## src/rtl/etc_id_encoder_if.sv

```systemverilog
// Pixel-in / block-out bundle for the ETC1 individual-mode encoder.
//   pix_rtr   : pixel valid (source -> encoder)
//   pix_rdy   : encoder accepting pixels
//   flip      : subblock orientation, taken with pixel 0
//   r, g, b   : pixel colour
//   block_rts : one-cycle pulse, block valid
//   block     : packed 64-bit ETC1 block, held until the next pulse
//   busy      : encoder is not in its pixel-load state
// The master modport is the pixel source / block sink; slave is the encoder.
interface etc_id_encoder_if;
  logic        pix_rtr;
  logic        pix_rdy;
  logic        flip;
  logic [7:0]  r;
  logic [7:0]  g;
  logic [7:0]  b;
  logic        block_rts;
  logic [63:0] block;
  logic        busy;

  modport master (
    output pix_rtr, flip, r, g, b,
    input  pix_rdy, block_rts, block, busy
  );

  modport slave (
    input  pix_rtr, flip, r, g, b,
    output pix_rdy, block_rts, block, busy
  );
endinterface

```

## src/rtl/etc_id_encoder.sv

```systemverilog
// ETC1 individual-mode block encoder.
// Loads a 4x4 RGB888 tile (pixel index i = x*4 + y), derives a 4-bit base colour per subblock,
// picks a modifier table per subblock and per-pixel indices, then emits the 64-bit block.
// Ports:
//   sclk : clock
//   rsrt : asynchronous active-high reset
//   bus  : etc_id_encoder_if.slave (pixel handshake in, block pulse out, busy)
// Build option: ETC_ENC_TABLE_SEARCH_EN defined adds the 8-table SEARCH state; otherwise
// both subblocks use table 3 and BASE goes straight to INDEX.
module etc_id_encoder (
  input  logic             sclk,
  input  logic             rsrt,
  etc_id_encoder_if.slave  bus
);

  typedef enum logic [2:0] {StLoad, StBase, StSearch, StIndex, StPack} state_e;

  state_e                state_q, state_d;
  logic [3:0]            cnt_q, cnt_d;
  logic                  flip_q, flip_d;
  logic [15:0][23:0]     pix_q, pix_d;     // {r, g, b} per pixel index
  logic [1:0][2:0][10:0] sum_q, sum_d;     // [subblock][channel], channel 2 = R
  logic [1:0][11:0]      base_q, base_d;   // 4-bit {R, G, B} per subblock
  logic [15:0]           msb_q, msb_d;
  logic [15:0]           lsb_q, lsb_d;
  logic [63:0]           block_q, block_d;
  logic                  block_rts_q, block_rts_d;

  logic [1:0][2:0]       sel_tbl;
  logic                  sb;
  logic                  sb_load;
  logic [23:0]           pix_cur;
  logic [2:0]            tbl_cur;
  logic [11:0]           bc;               // {error, code} of best code for pix_cur

`ifdef ETC_ENC_TABLE_SEARCH_EN
  logic [2:0]            tbl_q, tbl_d;
  logic [1:0][12:0]      acc_q, acc_d;
  logic [1:0][12:0]      best_err_q, best_err_d;
  logic [1:0][2:0]       best_tbl_q, best_tbl_d;
  assign sel_tbl = best_tbl_q;
`else
  logic                  unused_err;
  assign sel_tbl    = {3'd3, 3'd3};
  assign unused_err = ^bc[11:2];
`endif

  // Rounded 3-bit-shift average, then round to 4 bits with saturation.
  function automatic logic [3:0] quant(input logic [10:0] sum);
    logic [11:0] avg;
    logic [11:0] rnd;
    avg = ({1'b0, sum} + 12'd4) >> 3;
    rnd = (avg + 12'd8) >> 4;
    return (rnd > 12'd15) ? 4'd15 : rnd[3:0];
  endfunction

  // {a, b} modifier magnitudes.
  function automatic logic [15:0] mod_pair(input logic [2:0] t);
    logic [15:0] ab;
    case (t)
      3'd0:    ab = {8'd2,  8'd8};
      3'd1:    ab = {8'd5,  8'd17};
      3'd2:    ab = {8'd9,  8'd29};
      3'd3:    ab = {8'd13, 8'd42};
      3'd4:    ab = {8'd18, 8'd60};
      3'd5:    ab = {8'd24, 8'd80};
      3'd6:    ab = {8'd33, 8'd106};
      default: ab = {8'd47, 8'd183};
    endcase
    return ab;
  endfunction

  // Lowest-error code for one pixel; codes scanned 0..3 with strict compare so ties keep
  // the lower code.
  function automatic logic [11:0] best_code(input logic [23:0] pix, input logic [11:0] base,
                                            input logic [2:0] t);
    logic [15:0] ab;
    logic [7:0]  m;
    logic [7:0]  p;
    logic [7:0]  bexp;
    logic [8:0]  c_val;
    logic [9:0]  e;
    logic [9:0]  best_e;
    logic [1:0]  best_c;
    ab     = mod_pair(t);
    best_e = '1;
    best_c = 2'd0;
    for (int code = 0; code < 4; code++) begin
      m = code[0] ? ab[7:0] : ab[15:8];
      e = '0;
      for (int ch = 0; ch < 3; ch++) begin
        p    = pix[ch*8 +: 8];
        bexp = {base[ch*4 +: 4], base[ch*4 +: 4]};
        if (code[1]) begin
          c_val = (bexp > m) ? {1'b0, bexp - m} : 9'd0;
        end else begin
          c_val = (({1'b0, bexp} + {1'b0, m}) > 9'd255) ? 9'd255 : ({1'b0, bexp} + {1'b0, m});
        end
        e = e + ((c_val > {1'b0, p}) ? {1'b0, c_val - {1'b0, p}} : {1'b0, {1'b0, p} - c_val});
      end
      if (e < best_e) begin
        best_e = e;
        best_c = 2'(code);
      end
    end
    return {best_e, best_c};
  endfunction

  // flip for pixel 0 comes straight from the bus since it is sampled in the same cycle.
  assign sb_load = ((cnt_q == 4'd0) ? bus.flip : flip_q) ? cnt_q[1] : cnt_q[3];
  assign sb      = flip_q ? cnt_q[1] : cnt_q[3];
  assign pix_cur = pix_q[cnt_q];
`ifdef ETC_ENC_TABLE_SEARCH_EN
  assign tbl_cur = (state_q == StSearch) ? tbl_q : sel_tbl[sb];
`else
  assign tbl_cur = sel_tbl[sb];
`endif
  assign bc      = best_code(pix_cur, base_q[sb], tbl_cur);

  always_comb begin
    state_d     = state_q;
    cnt_d       = cnt_q;
    flip_d      = flip_q;
    pix_d       = pix_q;
    sum_d       = sum_q;
    base_d      = base_q;
    msb_d       = msb_q;
    lsb_d       = lsb_q;
    block_d     = block_q;
    block_rts_d = 1'b0;
`ifdef ETC_ENC_TABLE_SEARCH_EN
    tbl_d       = tbl_q;
    acc_d       = acc_q;
    best_err_d  = best_err_q;
    best_tbl_d  = best_tbl_q;
`endif
    case (state_q)
      StLoad: begin
        if (bus.pix_rtr) begin
          if (cnt_q == 4'd0) flip_d = bus.flip;
          pix_d[cnt_q]       = {bus.r, bus.g, bus.b};
          sum_d[sb_load][2]  = sum_q[sb_load][2] + {3'b0, bus.r};
          sum_d[sb_load][1]  = sum_q[sb_load][1] + {3'b0, bus.g};
          sum_d[sb_load][0]  = sum_q[sb_load][0] + {3'b0, bus.b};
          cnt_d              = cnt_q + 4'd1;
          if (cnt_q == 4'd15) state_d = StBase;
        end
      end
      StBase: begin
        for (int s = 0; s < 2; s++) begin
          for (int ch = 0; ch < 3; ch++) begin
            base_d[s][ch*4 +: 4] = quant(sum_q[s][ch]);
          end
        end
        sum_d = '0;  // ready for the next tile
`ifdef ETC_ENC_TABLE_SEARCH_EN
        state_d = StSearch;
`else
        state_d = StIndex;
`endif
      end
`ifdef ETC_ENC_TABLE_SEARCH_EN
      StSearch: begin
        acc_d[sb] = acc_q[sb] + {3'b0, bc[11:2]};
        cnt_d     = cnt_q + 4'd1;
        if (cnt_q == 4'd15) begin
          // Table 0 always seeds the best; later tables need a strictly smaller total.
          for (int s = 0; s < 2; s++) begin
            if ((tbl_q == 3'd0) || (acc_d[s] < best_err_q[s])) begin
              best_err_d[s] = acc_d[s];
              best_tbl_d[s] = tbl_q;
            end
          end
          acc_d = '0;
          tbl_d = tbl_q + 3'd1;
          if (tbl_q == 3'd7) state_d = StIndex;
        end
      end
`endif
      StIndex: begin
        msb_d[cnt_q] = bc[1];
        lsb_d[cnt_q] = bc[0];
        cnt_d        = cnt_q + 4'd1;
        if (cnt_q == 4'd15) state_d = StPack;
      end
      StPack: begin
        block_d = {base_q[0][11:8], base_q[1][11:8],
                   base_q[0][7:4],  base_q[1][7:4],
                   base_q[0][3:0],  base_q[1][3:0],
                   sel_tbl[0], sel_tbl[1], 1'b0, flip_q,
                   msb_q, lsb_q};
        block_rts_d = 1'b1;
        state_d     = StLoad;
      end
      default: state_d = StLoad;
    endcase
  end

  always_ff @(posedge sclk or posedge rsrt) begin
    if (rsrt) begin
      state_q     <= StLoad;
      cnt_q       <= '0;
      flip_q      <= 1'b0;
      pix_q       <= '0;
      sum_q       <= '0;
      base_q      <= '0;
      msb_q       <= '0;
      lsb_q       <= '0;
      block_q     <= '0;
      block_rts_q <= 1'b0;
`ifdef ETC_ENC_TABLE_SEARCH_EN
      tbl_q       <= '0;
      acc_q       <= '0;
      best_err_q  <= '0;
      best_tbl_q  <= '0;
`endif
    end else begin
      state_q     <= state_d;
      cnt_q       <= cnt_d;
      flip_q      <= flip_d;
      pix_q       <= pix_d;
      sum_q       <= sum_d;
      base_q      <= base_d;
      msb_q       <= msb_d;
      lsb_q       <= lsb_d;
      block_q     <= block_d;
      block_rts_q <= block_rts_d;
`ifdef ETC_ENC_TABLE_SEARCH_EN
      tbl_q       <= tbl_d;
      acc_q       <= acc_d;
      best_err_q  <= best_err_d;
      best_tbl_q  <= best_tbl_d;
`endif
    end
  end

  assign bus.pix_rdy   = (state_q == StLoad);
  assign bus.busy      = (state_q != StLoad);
  assign bus.block     = block_q;
  assign bus.block_rts = block_rts_q;

endmodule

```

## src/flat_wrapper.sv

```systemverilog
// flat-port wrapper written by rule: the top's interface ports become plain ports
module etc_id_encoder_flat 
  (sclk, rsrt, bus_pix_rtr, bus_flip, bus_r, bus_g, bus_b, bus_pix_rdy, bus_block_rts, bus_block, bus_busy);
  etc_id_encoder_if bus_i ();
  input  logic sclk;
  input  logic rsrt;
  input wire logic [$bits(bus_i.pix_rtr)-1:0] bus_pix_rtr;
  input wire logic [$bits(bus_i.flip)-1:0] bus_flip;
  input wire logic [$bits(bus_i.r)-1:0] bus_r;
  input wire logic [$bits(bus_i.g)-1:0] bus_g;
  input wire logic [$bits(bus_i.b)-1:0] bus_b;
  output wire logic [$bits(bus_i.pix_rdy)-1:0] bus_pix_rdy;
  output wire logic [$bits(bus_i.block_rts)-1:0] bus_block_rts;
  output wire logic [$bits(bus_i.block)-1:0] bus_block;
  output wire logic [$bits(bus_i.busy)-1:0] bus_busy;
  assign bus_i.pix_rtr = bus_pix_rtr;
  assign bus_i.flip = bus_flip;
  assign bus_i.r = bus_r;
  assign bus_i.g = bus_g;
  assign bus_i.b = bus_b;
  assign bus_pix_rdy = bus_i.pix_rdy;
  assign bus_block_rts = bus_i.block_rts;
  assign bus_block = bus_i.block;
  assign bus_busy = bus_i.busy;
  etc_id_encoder u_core (.sclk(sclk), .rsrt(rsrt), .bus(bus_i));
endmodule
```

## config.mk

```make
export PLATFORM = ihp-sg13g2
export DESIGN_NAME = etc_id_encoder_flat
export DESIGN_NICKNAME = d
export VERILOG_FILES = /design/src/rtl/etc_id_encoder_if.sv /design/src/rtl/etc_id_encoder.sv /design/src/flat_wrapper.sv
export SDC_FILE = /design/constraint.sdc
export NUM_CORES = 2
export LEC_CHECK = 0
export ABC_AREA = 1
export BUFFER_PORTS_ARGS = -buffer_cell sg13g2_buf_2
export CAP_MARGIN = 15
export CELL_PAD_IN_SITES_DETAIL_PLACEMENT = 0
export CELL_PAD_IN_SITES_GLOBAL_PLACEMENT = 1
export CORE_MARGIN = 25
export CORE_UTILIZATION = 29
export CTS_CLUSTER_SIZE = 7
export DETAILED_ROUTE_END_ITERATION = 8
export PLACE_DENSITY_LB_ADDON = 0.1
export SLEW_MARGIN = 20
export SYNTH_ARGS = -nofsm -noshare
export SYNTH_HDL_FRONTEND = slang
export SYNTH_SLANG_ARGS = --single-unit
```

## constraint.sdc

```tcl
create_clock -name sclk -period 13 [get_ports sclk]
set_input_delay 0.65 -clock sclk [delete_from_list [all_inputs] [get_ports sclk]]
set_output_delay 0.65 -clock sclk [all_outputs]
set_load 0.03 [all_outputs]
```

==> impl_metrics.yaml <==
critical_path:
  worstPathMaxFanout: 8
  cp.required_ns: 13.25
  end_kind: "flop"
  critical-path-slowest-cell: "buf_1"
  crit_top_cell: "nand2_2"
  rrSetupSlack_ns: 5.47
  worstSetupPathType: "reg -> reg"
  critPathArrivalTime_ns: 7.78
  startpoint_type: "flop"
  slowest_delay_ns: 0.29
die:
  row_count: 127
  die_area_sq_um: 286000
  die_w_um: 535
  fp.dieH_um: 535
  initial_core_util_pct: 29.4
  n_tap_cell: 0
  fp.coreArea_sq_um: 233000
  ios: 95
clock_network:
  cts_buffer_depth: 3
  clock-sinks: 573
  hold_buffers: 0
  insertion_delay_ns: 0.37
  h-tree-depth: 4
  cts_inserted_buffers: 100
  cts_setup_buffers: 0
  cts_tree: "built"
  path_clk_slew_ns: 0.02
  cts_resized: 0
  cts-root-buf: "buf_16"
synth:
  yosysTopAreaCell: "dfrbpq_1"
  yosys_warnings: 1
  synth_cells: 5230
  synthDistinctLibCells: 36
  ys_ff_latch: 573
  synthesis.area_sq_um: 68300
  synth.avg_cell_area_sq_um: 13.1
  synth_top_area_share_pct: 41.1
  post_synth_main_area_contributors: "dfrbpq_1, nand2_1, nor2_1"
  yosysSeqAreaShare_pct: 41.1
  synth-main-ff-cell: "dfrbpq_1"
route:
  drtAntennaViolNets: 0
  viasPerCell: 6.11
  drt_iter0_markers: 1387
  drcViolationCount: 0
  vias: 33714
  drt_pass1_iterations: 5
  avgRoutedWirePerCell_um: 34.7
  drt_wl_total_mm: 192
timing:
  finalSetupViolations: 0
  maxSlewHeadroom_pct: 68.2
  finClkSkew_ns: 0.0281
  hold_viol: 0
  worstMarginPinSlew_ns: 0.796
  period_share_pct: 57.9
  fin_ws_ns: 5.47
  drv_fanout: 1
  clock.fmax_ghz: 0.133
  setup_tns_ns: 0
  rsz0062_at_grt: "false"
  fin_crit_ns: 7.53
  drv_slew: 0
flow_run:
  max_cap_viol_count: 0
layout:
  mostFrequentLayoutCells: "nand2_1, nor2_1, dfrbpq_1"
  drive_above_1_share_pct: 8.50
  post-route-util_pct: 31.5
  layout.cells.non_filler: 5516
  fin_nets: 5529
  layout.cells.most_common: "nand2_1"
  area_delta_synth_final_pct: 7.31
placement:
  dpl.hpwl_mm: 156
  gp_congestion: 0.476
  dp_slack_ns: 5.48
  dp_cells: 5399
  port_buffers: 91
global_route:
  first_global_vias: 34935
  antenna_found_initial: 3
  grt_overflow: 0
  grt_max_degree: 17
  grt_use_total_pct: 8.52
  grt_pass1_wl_mm: 275
status:
  violations: "max-fanout violations"
  status: "finished with violations"
min_path:
  hp-class: "reg -> reg"
-- state kept, by name, summed over array words and instances, names as in the netlist --
| register | cells |
|---|---|
| u_core.pix_q | 384 |
| u_core.sum_q | 66 |
| u_core.bus.block | 58 |
| u_core.base_q | 24 |
| u_core.lsb_q | 16 |
| u_core.msb_q | 16 |
| u_core.cnt_q | 4 |
| u_core.state_q | 3 |
| u_core.bus.block_rts | 1 |
| u_core.flip_q | 1 |
-- layer usage --
layer   GRT usage (%)  routed length [um]
Metal4         0.0100                2250
Metal5              0                  22
Metal2           19.1               96100
Metal3           15.2               93300
-- area by class of cell --
type / instances / area, sq um
diodes: 1 / 5.44
clock buffers: 114 / 5170
clock inverters: 2 / 12.7
fillers: 15872 / 159000
inverters: 542 / 3030
multi-input cells: 3784 / 33200
flip-flops and latches: 573 / 28100
tie cells: 3 / 21.8
repair buffers: 497 / 3770
-- worst max-delay path: cells and delay by family, from the launching register on --
| kind | cells | cell delay [ns] |
|---|---|---|
| simple gates | 50 | 3.69 |
| buf+inv | 13 | 2.60 |
| xor+xnor | 2 | 0.48 |
| compound gates | 3 | 0.34 |
| flops | 1 | 0.28 |
-- through the flow --
step | area, sq um | hold WS [ns]
floorplan | 68300 | 0.278
CTS | 73300 | 0.289
global placement | 68100 | 0.279
detailed placement | 68100 | 0.281
finish | 73300 | 0.284
global route | 73300 | 0.298
-- worst paths after layout --
check,cells past startpoint,start,endpoint
hold reg to reg,2,u_core.bus.block[18],u_core.bus.block[18]
hold / removal,2,u_core.bus.block[18],u_core.bus.block[18]
min in group asynchronous,2,rsrt,u_core.sum_q[37]
setup reg to reg,68,u_core.cnt_q[1],u_core.lsb_q[8]
max in group asynchronous,11,rsrt,u_core.pix_q[205]
setup / recovery,68,u_core.cnt_q[1],u_core.lsb_q[8]
-- cells in the mapped netlist (all sizes together), types with 26 or more instances --
| cell | n |
|---|---|
| xor2 | 96 |
| nor2 | 782 |
| a22oi | 98 |
| nor2b | 146 |
| dfrbpq | 573 |
| nand3 | 136 |
| inv | 542 |
| o21ai | 482 |
| xnor2 | 132 |
| nand2 | 1208 |
| nand2b | 79 |
| a21oi | 525 |
| buf | 330 |
| nor3 | 26 |
-- kinds of logic (layout without fill, tap and decap cells) --
group	count (synthesis)	after routing	share of synthesized area, %
AND/OR/NAND/NOR	2420	2420	28.2
AO/OA/AOI/OAI	1136	1136	15.6
buffers and inverters	872	1155	10.3
flip-flops	573	573	41.1
XOR/XNOR	228	228	4.85
other	1	4	0.0106
Power is not shown: default switching activity piles up to over one toggle a cycle in this logic, so the estimate is an artifact.
